## src/rtl/uart_pkg.sv

```systemverilog
// UART shared definitions: FSM encodings and frame constants.
// Optional build macro UART_RX_FRAME_CHECK_EN is consumed by uart_top.
package uart_pkg;

  localparam int OVERSAMPLE = 16;
  localparam int DATA_BITS  = 8;
  localparam int NB_TICK    = $clog2(OVERSAMPLE);
  localparam int NB_BITS    = $clog2(DATA_BITS);

  localparam logic [NB_TICK-1:0] TICK_MID  = NB_TICK'(OVERSAMPLE/2 - 1);
  localparam logic [NB_TICK-1:0] TICK_LAST = NB_TICK'(OVERSAMPLE - 1);
  localparam logic [NB_BITS-1:0] BIT_LAST  = NB_BITS'(DATA_BITS - 1);

  typedef enum logic [1:0] {
    RX_IDLE,
    RX_START,
    RX_DATA,
    RX_STOP
  } rx_state_t;

  typedef enum logic [1:0] {
    TX_IDLE,
    TX_START,
    TX_DATA,
    TX_STOP
  } tx_state_t;

endpackage

```

## src/rtl/uart_fifo.sv

```systemverilog
// First-word-fall-through FIFO with registered full/empty flags.
// Writes when full and reads when empty are dropped.
module uart_fifo
  import uart_pkg::*;
#(
  parameter int NB_DATA = 8,
  parameter int NB_ADDR = 4
) (
  input  logic               clk,
  input  logic               i_rst,
  input  logic               i_wr,
  input  logic [NB_DATA-1:0] i_wdata,
  input  logic               i_rd,
  output logic [NB_DATA-1:0] o_rdata,
  output logic               o_empty,
  output logic               o_full
);

  localparam int DEPTH = 2**NB_ADDR;

  logic [NB_DATA-1:0] mem [DEPTH];
  logic [NB_ADDR-1:0] wptr;
  logic [NB_ADDR-1:0] rptr;
  logic [NB_ADDR-1:0] wptr_nxt;
  logic [NB_ADDR-1:0] rptr_nxt;
  logic               do_wr;
  logic               do_rd;

  assign do_wr    = i_wr && !o_full;
  assign do_rd    = i_rd && !o_empty;
  assign wptr_nxt = wptr + NB_ADDR'(1);
  assign rptr_nxt = rptr + NB_ADDR'(1);
  assign o_rdata  = mem[rptr];

  always_ff @(posedge clk or negedge i_rst) begin
    if (!i_rst) begin
      for (int i = 0; i < DEPTH; i++) begin
        mem[i] <= '0;
      end
      wptr    <= '0;
      rptr    <= '0;
      o_empty <= 1'b1;
      o_full  <= 1'b0;
    end else begin
      if (do_wr) begin
        mem[wptr] <= i_wdata;
        wptr      <= wptr_nxt;
      end
      if (do_rd) begin
        rptr <= rptr_nxt;
      end
      if (do_wr && !do_rd) begin
        o_empty <= 1'b0;
        o_full  <= (wptr_nxt == rptr);
      end else if (do_rd && !do_wr) begin
        o_full  <= 1'b0;
        o_empty <= (rptr_nxt == wptr);
      end
    end
  end

endmodule

```

## src/rtl/uart_top.sv

```systemverilog
// UART 8N1 with baud generator, RX/TX FSMs and RX/TX FIFOs.
// Define UART_RX_FRAME_CHECK_EN to drop bytes with a bad stop bit.
module uart_top
  import uart_pkg::*;
#(
  parameter int NB_COUNTER   = 9,
  parameter int NB_DATA      = 8,
  parameter int NB_FIFO_ADDR = 4
) (
  input  logic                  clk,
  input  logic                  i_rst,
  input  logic [NB_COUNTER-1:0] i_tick_cmp,
  input  logic                  i_rx,
  input  logic                  i_rd,
  input  logic                  i_wr,
  input  logic [NB_DATA-1:0]    i_wdata,
  input  logic                  i_tx_start,
  output logic                  o_tx,
  output logic                  o_tx_done,
  output logic                  o_tx_empty,
  output logic                  o_tx_full,
  output logic [NB_DATA-1:0]    o_rdata,
  output logic                  o_rx_done,
  output logic                  o_rx_empty,
  output logic                  o_rx_full
);

  logic [NB_COUNTER-1:0] baud_cnt;
  logic                  tick;

  assign tick = (baud_cnt == i_tick_cmp - NB_COUNTER'(1));

  always_ff @(posedge clk or negedge i_rst) begin
    if (!i_rst) begin
      baud_cnt <= '0;
    end else if (tick) begin
      baud_cnt <= '0;
    end else begin
      baud_cnt <= baud_cnt + NB_COUNTER'(1);
    end
  end

  // i_rx is asynchronous to clk
  logic rx_meta;
  logic rx_sync;

  always_ff @(posedge clk or negedge i_rst) begin
    if (!i_rst) begin
      rx_meta <= 1'b1;
      rx_sync <= 1'b1;
    end else begin
      rx_meta <= i_rx;
      rx_sync <= rx_meta;
    end
  end

  rx_state_t          rx_state;
  logic [NB_TICK-1:0] rx_s;
  logic [NB_BITS-1:0] rx_n;
  logic [NB_DATA-1:0] rx_shift;
  logic               rx_done_q;
  logic               stop_ok;

`ifdef UART_RX_FRAME_CHECK_EN
  assign stop_ok = rx_sync;
`else
  assign stop_ok = 1'b1;
`endif

  always_ff @(posedge clk or negedge i_rst) begin
    if (!i_rst) begin
      rx_state  <= RX_IDLE;
      rx_s      <= '0;
      rx_n      <= '0;
      rx_shift  <= '0;
      rx_done_q <= 1'b0;
    end else begin
      rx_done_q <= 1'b0;
      unique case (rx_state)
        RX_IDLE: begin
          if (!rx_sync) begin
            rx_state <= RX_START;
            rx_s     <= '0;
          end
        end
        RX_START: begin
          if (tick) begin
            if (rx_s == TICK_MID) begin
              rx_s <= '0;
              rx_n <= '0;
              rx_state <= rx_sync ? RX_IDLE : RX_DATA;
            end else begin
              rx_s <= rx_s + NB_TICK'(1);
            end
          end
        end
        RX_DATA: begin
          if (tick) begin
            if (rx_s == TICK_LAST) begin
              rx_s     <= '0;
              rx_shift <= {rx_sync, rx_shift[NB_DATA-1:1]};
              if (rx_n == BIT_LAST) begin
                rx_state <= RX_STOP;
              end else begin
                rx_n <= rx_n + NB_BITS'(1);
              end
            end else begin
              rx_s <= rx_s + NB_TICK'(1);
            end
          end
        end
        RX_STOP: begin
          if (tick) begin
            if (rx_s == TICK_LAST) begin
              rx_state  <= RX_IDLE;
              rx_done_q <= stop_ok && !o_rx_full;
            end else begin
              rx_s <= rx_s + NB_TICK'(1);
            end
          end
        end
        default: rx_state <= RX_IDLE;
      endcase
    end
  end

  assign o_rx_done = rx_done_q;

  uart_fifo #(
    .NB_DATA (NB_DATA),
    .NB_ADDR (NB_FIFO_ADDR)
  ) u_rx_fifo (
    .clk     (clk),
    .i_rst   (i_rst),
    .i_wr    (rx_done_q),
    .i_wdata (rx_shift),
    .i_rd    (i_rd),
    .o_rdata (o_rdata),
    .o_empty (o_rx_empty),
    .o_full  (o_rx_full)
  );

  tx_state_t          tx_state;
  logic [NB_TICK-1:0] tx_s;
  logic [NB_BITS-1:0] tx_n;
  logic [NB_DATA-1:0] tx_shift;
  logic [NB_DATA-1:0] tx_head;
  logic               tx_q;
  logic               tx_done_q;
  logic               draining;
  logic               tx_pop;

  assign tx_pop = (tx_state == TX_IDLE) && draining && !o_tx_empty;

  always_ff @(posedge clk or negedge i_rst) begin
    if (!i_rst) begin
      draining <= 1'b0;
    end else if ((tx_state == TX_IDLE) && draining && o_tx_empty) begin
      draining <= 1'b0;
    end else if (i_tx_start && !o_tx_empty && !draining) begin
      draining <= 1'b1;
    end
  end

  always_ff @(posedge clk or negedge i_rst) begin
    if (!i_rst) begin
      tx_state  <= TX_IDLE;
      tx_s      <= '0;
      tx_n      <= '0;
      tx_shift  <= '0;
      tx_q      <= 1'b1;
      tx_done_q <= 1'b0;
    end else begin
      tx_done_q <= 1'b0;
      unique case (tx_state)
        TX_IDLE: begin
          tx_q <= 1'b1;
          if (tx_pop) begin
            tx_shift <= tx_head;
            tx_s     <= '0;
            tx_q     <= 1'b0;
            tx_state <= TX_START;
          end
        end
        TX_START: begin
          if (tick) begin
            if (tx_s == TICK_LAST) begin
              tx_s     <= '0;
              tx_n     <= '0;
              tx_q     <= tx_shift[0];
              tx_state <= TX_DATA;
            end else begin
              tx_s <= tx_s + NB_TICK'(1);
            end
          end
        end
        TX_DATA: begin
          if (tick) begin
            if (tx_s == TICK_LAST) begin
              tx_s <= '0;
              if (tx_n == BIT_LAST) begin
                tx_q     <= 1'b1;
                tx_state <= TX_STOP;
              end else begin
                tx_n     <= tx_n + NB_BITS'(1);
                tx_shift <= tx_shift >> 1;
                tx_q     <= tx_shift[1];
              end
            end else begin
              tx_s <= tx_s + NB_TICK'(1);
            end
          end
        end
        TX_STOP: begin
          if (tick) begin
            if (tx_s == TICK_LAST) begin
              tx_done_q <= 1'b1;
              tx_state  <= TX_IDLE;
            end else begin
              tx_s <= tx_s + NB_TICK'(1);
            end
          end
        end
        default: tx_state <= TX_IDLE;
      endcase
    end
  end

  assign o_tx      = tx_q;
  assign o_tx_done = tx_done_q;

  uart_fifo #(
    .NB_DATA (NB_DATA),
    .NB_ADDR (NB_FIFO_ADDR)
  ) u_tx_fifo (
    .clk     (clk),
    .i_rst   (i_rst),
    .i_wr    (i_wr),
    .i_wdata (i_wdata),
    .i_rd    (tx_pop),
    .o_rdata (tx_head),
    .o_empty (o_tx_empty),
    .o_full  (o_tx_full)
  );

endmodule

```

## config.mk

```make
export PLATFORM = asap7
export DESIGN_NAME = uart_top
export DESIGN_NICKNAME = d
export VERILOG_FILES = /design/src/rtl/uart_pkg.sv /design/src/rtl/uart_fifo.sv /design/src/rtl/uart_top.sv
export SDC_FILE = /design/constraint.sdc
export NUM_CORES = 1
export LEC_CHECK = 0
export BUFFER_PORTS_ARGS = -buffer_cell BUFx2_ASAP7_75t_R
export CELL_PAD_IN_SITES_DETAIL_PLACEMENT = 0
export CELL_PAD_IN_SITES_GLOBAL_PLACEMENT = 2
export CORE_MARGIN = 1
export CORE_UTILIZATION = 26
export CORNER = BC
export DETAILED_ROUTE_END_ITERATION = 6
export PLACE_DENSITY = 0.53
export SETUP_SLACK_MARGIN = 40.0
export SYNTH_ARGS = -nofsm -noshare
export SYNTH_HDL_FRONTEND = slang
export SYNTH_SLANG_ARGS = --single-unit
```

## constraint.sdc

```tcl
# times in ps, capacitances in fF
create_clock -name clk -period 320 [get_ports clk]
set_clock_uncertainty 10 [all_clocks]
set_input_delay 64 -clock clk [delete_from_list [all_inputs] [get_ports clk]]
set_output_delay 64 -clock clk [all_outputs]
set_load 0.5 [all_outputs]
```

==> results of run 1 <==
layout by cell type (no fill, tap or decap), types with 6 or more instances in the layout:
cell type and n:
AND4x1 9, AND2x4 7, BUFx16f 21, AND2x2 45
OR2x2 19, BUFx6f 15, OA21x2 127, NAND2x1 205
AO32x1 7, NOR2x1 95, TIEHIx1 325, DFFASRHQNx1 325
OAI21x1 26, XOR2x2 13, BUFx3 60, AO21x1 193
BUFx8 8, INVx1 165, BUFx12 6, AND3x1 117
BUFx2 44, AOI22x1 6, OR5x1 7, AOI21x1 83
OA211x2 118, OR4x1 8, XNOR2x2 28, OR3x1 68
cells by family (layout without fill, tap and decap cells):
group | count (synthesis) | in the layout | synth area share
AND/OR/NAND/NOR | 594 | 594 | 0.203
AO/OA/AOI/OAI | 571 | 571 | 0.229
flip-flops | 325 | 325 | 0.472
buffers and inverters | 316 | 327 | 0.0707
XOR/XNOR | 41 | 41 | 0.0252
adder cells (fa/ha/maj) | 1 | 1 | 0.000502
other | 1 | 325 | 0.000167
routing by layer:
layer	up-vias	routed length (um)	track usage
M5	0	99	0.00821
M6	0	0	0
M7	-	0	0
M4	55	291	0.0105
M3	583	3520	0.150
M2	10900	3250	0.189
M1	6543	-	-
critical path: stages (launching register included):
cell and delay [ps]:
DFFASRHQNx1 43, BUFx3 20, BUFx6f 18, BUFx16f 18, AND2x4 14, AO21x1 15
OA21x2 18, OAI21x1 5, AND3x1 20, AO21x1 15, BUFx3 13
state kept, by name, summed over array words and instances, names as in the netlist, 2 cells and up:
name / count
u_rx_fifo.rptr: 4
u_tx_fifo.wptr: 4
rx_s: 4
tx_state: 2
rx_shift: 8
u_tx_fifo.mem: 128
u_rx_fifo.wptr: 4
tx_shift: 8
tx_n: 3
tx_s: 4
u_tx_fifo.rptr: 4
baud_cnt: 9
rx_n: 3
u_rx_fifo.mem: 128
rx_state: 2
power by group through the flow:
stage          clock, mW  sequential [mW]  combinational, mW
2_1_floorplan          0             1.97               1.23
3_3_place_gp           0             2.03               1.34
3_5_place_dp           0             2.03               1.34
4_1_cts             1.35             1.99               1.38
5_1_grt             1.39             2.01               1.44
6_report            1.32             1.99               1.37
layout make-up:
class / instances / area [um^2] / area share
Tie cell: 325 / 14.2 / 0.0482
Clock inverter: 2 / 0.146 / 0.000494
Tap cell: 293 / 8.54 / 0.0290
Timing Repair Buffer: 126 / 13.0 / 0.0439
Multi-Input combinational cell: 1207 / 120 / 0.407
Clock buffer: 33 / 8.44 / 0.0286
Inverter: 166 / 7.30 / 0.0248
Sequential cell: 325 / 123 / 0.418
stage by stage:
step           power [mW]  cells  utilization  hold WS (ps)
6_report             4.68   2477        0.295          7.80
4_1_cts              4.73   2475        0.295          2.74
5_1_grt              4.85   2477        0.295          4.67
3_3_place_gp         3.37   2418        0.283          22.0
2_1_floorplan        3.19   2173            -          20.8
3_5_place_dp         3.37   2418        0.283          22.4
path summary, 6_finish.rpt:
path | slack [ps] | cells after the start | to | from
setup / recovery | -29 | 10 | o_rdata[2] | u_rx_fifo.rptr[0]$_DFFE_PN0P_
hold / removal | 8 | 3 | draining$_DFFE_PN0P_ | i_tx_start
setup reg to reg | 52 | 8 | tx_shift[0]$_DFFE_PN0P_ | u_tx_fifo.rptr[0]$_DFFE_PN0P_
hold reg to reg | 22 | 1 | rx_sync$_DFF_PN1_ | rx_meta$_DFF_PN1_
max in group asynchronous | 187 | 4 | u_tx_fifo.mem[89]$_DFFE_PN0P_ | i_rst
min in group asynchronous | 14 | 3 | tx_state[1]$_DFFE_PN0P_ | i_rst
timing repair:
item                       in CTS  in global routing
setup buffers                   7                  1
pin swaps                       3                  3
gates cloned                    6                  1
resized for setup              17                  2
setup endpoints to repair      22                  9
hold buffers                    9                  0
hold endpoints to repair       51                  0
==> flow_summary.json, run 1 <==
{
  "ir_drop_v": 0.00617,
  "rows": 117,
  "fin_area_um2": 295,
  "cts_made_buffers": 21,
  "crit_path_start_kind": "register",
  "min_period_ps": 349,
  "crit_type": "reg -> out",
  "synthDistinctLibCells": 36,
  "syn_area_per_cell_um2": 0.141,
  "die_height_um": 33.7,
  "cts_tree": "built",
  "final_layout_size_suffix_gt1_frac": 0.244,
  "swShare": 0.307,
  "power.switching_mw": 1.44,
  "nNetsFinal": 2195,
  "clockRootBuffer": "BUFx8",
  "start_util": 0.261,
  "violations": "setup timing",
  "synth_area_leaders": "DFFASRHQNx1 (47%), NAND2x1 (6.9%), AO21x1 (6.5%)",
  "fin_tns_setup_ps": -210,
  "max-cap-violations": 0,
  "netlist.area_leader.share": 0.472,
  "cts_htree_levels": 1,
  "hold_violations": 0,
  "grt_max_degree": 55,
  "io_pins": 38,
  "die_x_um": 33.7,
  "synth_cells": 1849,
  "setup_ws_ps": -29.1,
  "gp_congestion": 0.542,
  "core_area_um2": 1000,
  "p_int_mw": 3.24,
  "yosysWarnings": 1,
  "rsz0062_at_grt": "yes",
  "combPwrFrac": 0.293,
  "end_kind": "primary output",
  "seq_area_frac_synth": 0.472,
  "synthFlopType": "DFFASRHQNx1",
  "drtAntennaViolNets": 0,
  "drcViolationCount": 0,
  "leakagePower_nw": 160,
  "finalWirelength_um": 7160,
  "fin_crit_sh": 1.09,
  "yosysTopAreaCell": "DFFASRHQNx1",
  "wire_per_inst_um": 2.89,
  "setup_viol": 8,
  "power_frac_clock": 0.282,
  "grt_pass1_vias": 16000,
  "synth_async_sr_flop_share": 1.00,
  "via_per_inst": 7.31,
  "worst_pin_slew_ps": 153,
  "synth_common_cells": "DFFASRHQNx1 (325), NAND2x1 (205), AO21x1 (194)",
  "io_buffers": 37,
  "drt_first_pass_iters": 4,
  "areaGrowthSynthToFinish_pct": 12.9,
  "ctsLongestPathBuffers": 3,
  "nFillCells": 4698,
  "dpl_cell_area_um2": 283,
  "grt_pass1_wl_um": 10400,
  "status": "finished, violations left",
  "relSlewSlack": 0.521,
  "place_ws_ps": -0.423,
  "clk_pin_slew_ps": 14,
  "overflow": 0,
  "clk_latency_ps": 73,
  "worstHoldPathType": "in -> reg",
  "critPathRequiredTime_ps": 246,
  "max_freq_ghz": 2.86,
  "syn_area_um2": 261,
  "cp_max_fo": 7,
  "n_antenna_cell": 0,
  "yosysMostFrequentCell": "DFFASRHQNx1",
  "p_per_area_nw_per_um2": 15900,
  "pwr-share-seq": 0.425,
  "maxSlewViolCount": 0,
  "vias": 18100,
  "track_usage": 0.0736,
  "cp.arrival_ps": 275,
  "drt-initial-drc-count": 314,
  "die_area_um2": 1140,
  "hpwlAfterDp_um": 4420,
  "synth_seq_cells": 325,
  "numClockSinks": 325
}
Power figures use the tool's default switching activity.
==> run 2: changes to the inputs <==
- clock period: 320 -> 440 ps (I/O delays scaled with it)
==> run 2 against run 1 <==
Compared with the run above:
- the flow now finishes without violations
- power fell by 28%
- via count decreased by 2.0%
- hold slack improved by 7.7 ps
- global-route usage decreased by 0.37 points
- critical endpoint is now o_rdata[7]
- highest routed layer unchanged
==> flow_summary.json, run 2 (synthesis gave the netlist of run 1 again) <==
{
  "areaGrowthSynthToFinish_pct": 10.6,
  "hold_path_startpoint": "i_rd",
  "pwr-share-seq": 0.433,
  "holdPathStages": 2,
  "critPathRequiredTime_ps": 342,
  "worstHoldEndpoint": "u_rx_fifo.o_full$_DFFE_PN0P_",
  "n_antenna_cell": 0,
  "min_period_ps": 391,
  "core_area_um2": 1000,
  "status": "completed",
  "cts_tree": "built",
  "place_ws_ps": 63.9,
  "cts_made_buffers": 21,
  "clk_pin_slew_ps": 13,
  "die_area_um2": 1140,
  "fin_tns_setup_ps": 0,
  "post-route-util": 0.289,
  "die_x_um": 33.7,
  "io_pins": 38,
  "swShare": 0.312,
  "grt_pass1_vias": 15600,
  "ir_drop_v": 0.00365,
  "rows": 117,
  "final_cell_mix": "DFFASRHQNx1 (325), TIEHIx1 (325), NAND2x1 (200), AO21x1 (194), INVx1 (165)",
  "setup_ws_ps": 49.2,
  "setup_viol": 0,
  "clk_latency_ps": 72,
  "cp_max_fo": 27,
  "p_per_area_nw_per_um2": 11600,
  "crit_path_start_kind": "register",
  "worst_pin_slew_ps": 203,
  "drt_first_pass_iters": 4,
  "fin_crit_sh": 0.888,
  "die_height_um": 33.7,
  "reg2reg_from": "u_tx_fifo.rptr[1]$_DFFE_PN0P_",
  "end_kind": "primary output",
  "start_util": 0.261,
  "maxSlewViolCount": 0,
  "drt-initial-drc-count": 373,
  "path_cells": "BUFx24 -> NAND2x1 -> OA211x2 -> OR3x1 -> AND3x1 -> AO21x1 -> BUFx2",
  "power_frac_clock": 0.278,
  "leakagePower_nw": 151,
  "numClockSinks": 325,
  "final_layout_size_suffix_gt1_frac": 0.225,
  "hpwlAfterDp_um": 4240,
  "nNetsFinal": 2142,
  "track_usage": 0.0699,
  "power.switching_mw": 1.05,
  "worstHoldPathType": "in -> reg",
  "p_int_mw": 2.31,
  "grt_pass1_wl_um": 9960,
  "reg.largest.list": "u_rx_fifo.mem x128, u_tx_fifo.mem x128, baud_cnt x9",
  "combPwrFrac": 0.289,
  "crit_type": "reg -> out",
  "relSlewSlack": 0.364,
  "reg2reg_depth": 7,
  "drtAntennaViolNets": 0,
  "cp.arrival_ps": 293,
  "rsz0062_at_grt": "no",
  "crit_path_top_delay_cell": "DFFASRHQNx1",
  "hold_violations": 0,
  "slowest_delay_ps": 58,
  "reg2reg_to": "tx_shift[6]$_DFFE_PN0P_",
  "rrSetupSlack_ps": 101,
  "fin_hold_ws_ps": 15.5,
  "grt_max_degree": 107,
  "gp_congestion": 0.536,
  "clockRootBuffer": "BUFx8",
  "ctsLongestPathBuffers": 3,
  "max_freq_ghz": 2.56,
  "io_buffers": 37,
  "max-cap-violations": 0,
  "via_per_inst": 7.32,
  "cts_htree_levels": 1,
  "wire_per_inst_um": 2.86,
  "overflow": 0,
  "finalWirelength_um": 6940,
  "vias": 17800,
  "drcViolationCount": 0
}
-- run 2: cell types whose count changed in the layout (fill, tap and decap cells not counted), moves of 2 or more --
cell     change
AND2x2       +5
AND2x4       -5
BUFx10       -2
BUFx12       -3
BUFx2        -3
BUFx3       -39
BUFx6f       -7
BUFx8        +2
INVx5        +2
NAND2x1      -5
NAND2x2      +5
-- run 2: cell type report --
cell class / count / area, um^2
tie cells: 325 / 14.2
clock inverters: 5 / 0.423
repair buffers: 73 / 7.38
fillers: 4602 / 711
clock buffers: 31 / 7.92
flip-flops and latches: 325 / 123
inverters: 166 / 7.28
well taps: 293 / 8.54
multi-input cells: 1207 / 120
-- run 2: per-stage QoR --
stage | power (mW) | std cells | instance area [um^2]
6_report | 3.36 | 2425 | 289
2_1_floorplan | 2.32 | 2173 | 275
4_1_cts | 3.39 | 2416 | 287
3_5_place_dp | 2.44 | 2379 | 278
5_1_grt | 3.48 | 2425 | 289
3_3_place_gp | 2.44 | 2379 | 278
-- run 2: critical path: cells and delay by family (launching register included) --
| kind | cells | cell delay, ps |
|---|---|---|
| flops | 1 | 58 |
| buf+inv | 2 | 41 |
| compound gates | 2 | 46 |
| simple gates | 3 | 49 |
-- run 2: per-layer routing --
layer	wire (um)	global-route usage	vias to the layer above
M1	-	-	6438
M3	3440	0.143	598
M4	309	0.00937	55
M5	93	0.00768	0
M7	0	0	-
M2	3100	0.179	10700
M6	0	0	0
-- run 2: repair_timing --
action | CTS | global route
setup endpoints to repair | 8 | 8
hold buffers | 1 | 0
hold endpoints to repair | 1 | 0
cloned | 0 | 5
pin swaps | 1 | 15
setup buffers | 0 | 4
gates resized for setup | 6 | 14
-- run 2: worst max-delay path by stage --
stage,endpoint,slack (ps),startpoint
6_report,o_rdata[7],49,u_rx_fifo.rptr[0]$_DFFE_PN0P_
5_1_grt,o_rdata[7],34,u_rx_fifo.rptr[0]$_DFFE_PN0P_
4_1_cts,o_rdata[5],40,u_rx_fifo.rptr[1]$_DFFE_PN0P_
3_5_place_dp,tx_shift[7]$_DFFE_PN0P_,64,i_tick_cmp[3]
3_3_place_gp,tx_shift[7]$_DFFE_PN0P_,66,i_tick_cmp[3]
2_1_floorplan,o_tx$_DFFE_PN1P_,118,i_tick_cmp[3]
-- run 2: power groups by stage --
stage	clock network [mW]	registers [mW]	logic, mW
3_5_place_dp	0	1.47	0.970
2_1_floorplan	0	1.43	0.892
6_report	0.933	1.45	0.969
3_3_place_gp	0	1.48	0.965
5_1_grt	0.987	1.47	1.02
4_1_cts	0.957	1.46	0.974
==> run 3: changes to the inputs <==
- REMOVE_ABC_BUFFERS: not set -> 1
==> run 3 against run 2 <==
Compared with the run above:
- worst setup slack worse by 15 ps
- critical path depth is 1 lower
- first-iteration DRC count is 11% lower
- wire length hardly changed
- via count is 0.18% lower
- hold slack worse by 8.7 ps
- sequential power hardly changed
- critical endpoint is now o_rdata[4]
==> flow_summary.json, run 3 (synthesis gave the netlist of run 1 again) <==
{
  "clk_latency_ps": 73,
  "numClockSinks": 325,
  "n_antenna_cell": 0,
  "critPathRequiredTime_ps": 342,
  "io_buffers": 37,
  "gp_congestion": 0.531,
  "final_cell_mix": "DFFASRHQNx1 (325), TIEHIx1 (325), NAND2x1 (197), AO21x1 (194), INVx1 (164)",
  "die_height_um": 33.7,
  "cp_max_fo": 53,
  "final_layout_size_suffix_gt1_frac": 0.226,
  "relSlewSlack": 0.501,
  "max_freq_ghz": 2.47,
  "grt_pass1_wl_um": 10100,
  "reg2reg_to": "rx_shift[2]$_DFFE_PN0P_",
  "die_x_um": 33.7,
  "rrSetupSlack_ps": 142,
  "hold_violations": 0,
  "wl_m4_um": 256,
  "worst_pin_slew_ps": 160,
  "reg.largest.list": "u_rx_fifo.mem x128, u_tx_fifo.mem x128, baud_cnt x9",
  "vias": 17700,
  "crit_path_start_kind": "register",
  "drt_first_pass_iters": 4,
  "start_util": 0.261,
  "final_cells": 2421,
  "nNetsFinal": 2137,
  "reg2reg_from": "baud_cnt[6]$_DFF_PN0_",
  "cp.arrival_ps": 307,
  "wire_per_inst_um": 2.87,
  "drcViolationCount": 0,
  "rsz0062_at_grt": "no",
  "ir_drop_v": 0.00351,
  "cts_made_buffers": 21,
  "top_layer": "M5",
  "rows": 117,
  "wl_m3_um": 3530,
  "via_per_inst": 7.32,
  "grt_max_degree": 96,
  "cts_htree_levels": 1,
  "route.layer.m2.wl_um": 3040,
  "clk_pin_slew_ps": 12,
  "crit_type": "reg -> out",
  "grt_pass1_vias": 15900,
  "io_pins": 38,
  "setup_viol": 0,
  "end_kind": "primary output",
  "finalWirelength_um": 6940,
  "max-cap-violations": 0,
  "fin_crit_sh": 0.921,
  "overflow": 0,
  "core_area_um2": 1000,
  "die_area_um2": 1140,
  "placed_cells": 2376,
  "reg2reg_depth": 7,
  "areaGrowthSynthToFinish_pct": 10.3,
  "p_per_area_nw_per_um2": 11500,
  "status": "completed",
  "hpwlAfterDp_um": 4220,
  "drtAntennaViolNets": 0,
  "clockRootBuffer": "BUFx8",
  "cts_tree": "built",
  "drt-initial-drc-count": 333,
  "min_period_ps": 405,
  "track_usage": 0.0709,
  "leakagePower_nw": 150,
  "maxSlewViolCount": 0,
  "ctsLongestPathBuffers": 3,
  "worstHoldPathType": "in -> async",
  "post-route-util": 0.288
}
## run 3: changes by cell type in the layout (fill, tap and decap cells not counted), sizes merged
cell  before  now
BUF      104  101
INV      171  170
## run 3: worst max-delay path by stage
stage	slack (ps)	endpoint	start
6_report	35	o_rdata[4]	u_rx_fifo.rptr[1]$_DFFE_PN0P_
5_1_grt	26	o_rdata[4]	u_rx_fifo.rptr[1]$_DFFE_PN0P_
4_1_cts	40	o_rdata[5]	u_rx_fifo.rptr[1]$_DFFE_PN0P_
3_5_place_dp	67	rx_shift[0]$_DFFE_PN0P_	i_tick_cmp[3]
3_3_place_gp	69	o_tx$_DFFE_PN1P_	i_tick_cmp[3]
2_1_floorplan	-147	o_rdata[1]	u_rx_fifo.rptr[0]$_DFFE_PN0P_
## run 3: cell type report
class,count,area (um^2)
fill,4548,711
sequential,325,123
multi-input combinational,1207,120
tie,325,14.2
tap,293,8.54
clock buffer,33,7.68
inverter,166,7.29
timing repair buffer,68,6.90
clock inverter,4,0.321
## run 3: metal layers
metal  vias up  track usage
M5           0      0.00918
M7           -            0
M4          65      0.00907
M2       10700        0.175
M3         534        0.151
M6           0            0
M1        6429            -
## run 3: metrics by stage
stage	hold slack, ps	worst slack [ps]	cell area (um^2)	total power [mW]	setup TNS [ps]
final	6.82	34.5	288	3.32	0
after global routing	3.56	26.3	288	3.44	0
after CTS	3.27	40.4	286	3.35	0
after detailed placement	22.1	66.6	278	2.43	0
after global placement	21.5	69.0	278	2.43	0
after floorplan	20.8	-147	264	2.30	-1540
## run 3: worst max-delay path: stages (launching register included)
cell and delay, ps:
DFFASRHQNx1 45, BUFx5 37, OA211x2 54, OR3x1 25, AND3x1 18, AO21x1 17, BUFx2 13
## run 3: what timing repair did
action | in CTS | in global routing
hold buffers | 1 | 0
setup buffers | 0 | 4
gates cloned | 0 | 3
endpoints found under the setup margin | 8 | 8
pin swaps | 0 | 5
endpoints found under the hold margin | 1 | 0
resized for setup | 8 | 10
## run 3: power by group
group | internal, mW | switching, mW | leakage (nW)
clock network | 0.481 | 0.425 | 7.62
logic | 0.561 | 0.400 | 106
registers | 1.24 | 0.209 | 36.2
total | 2.28 | 1.03 | 150
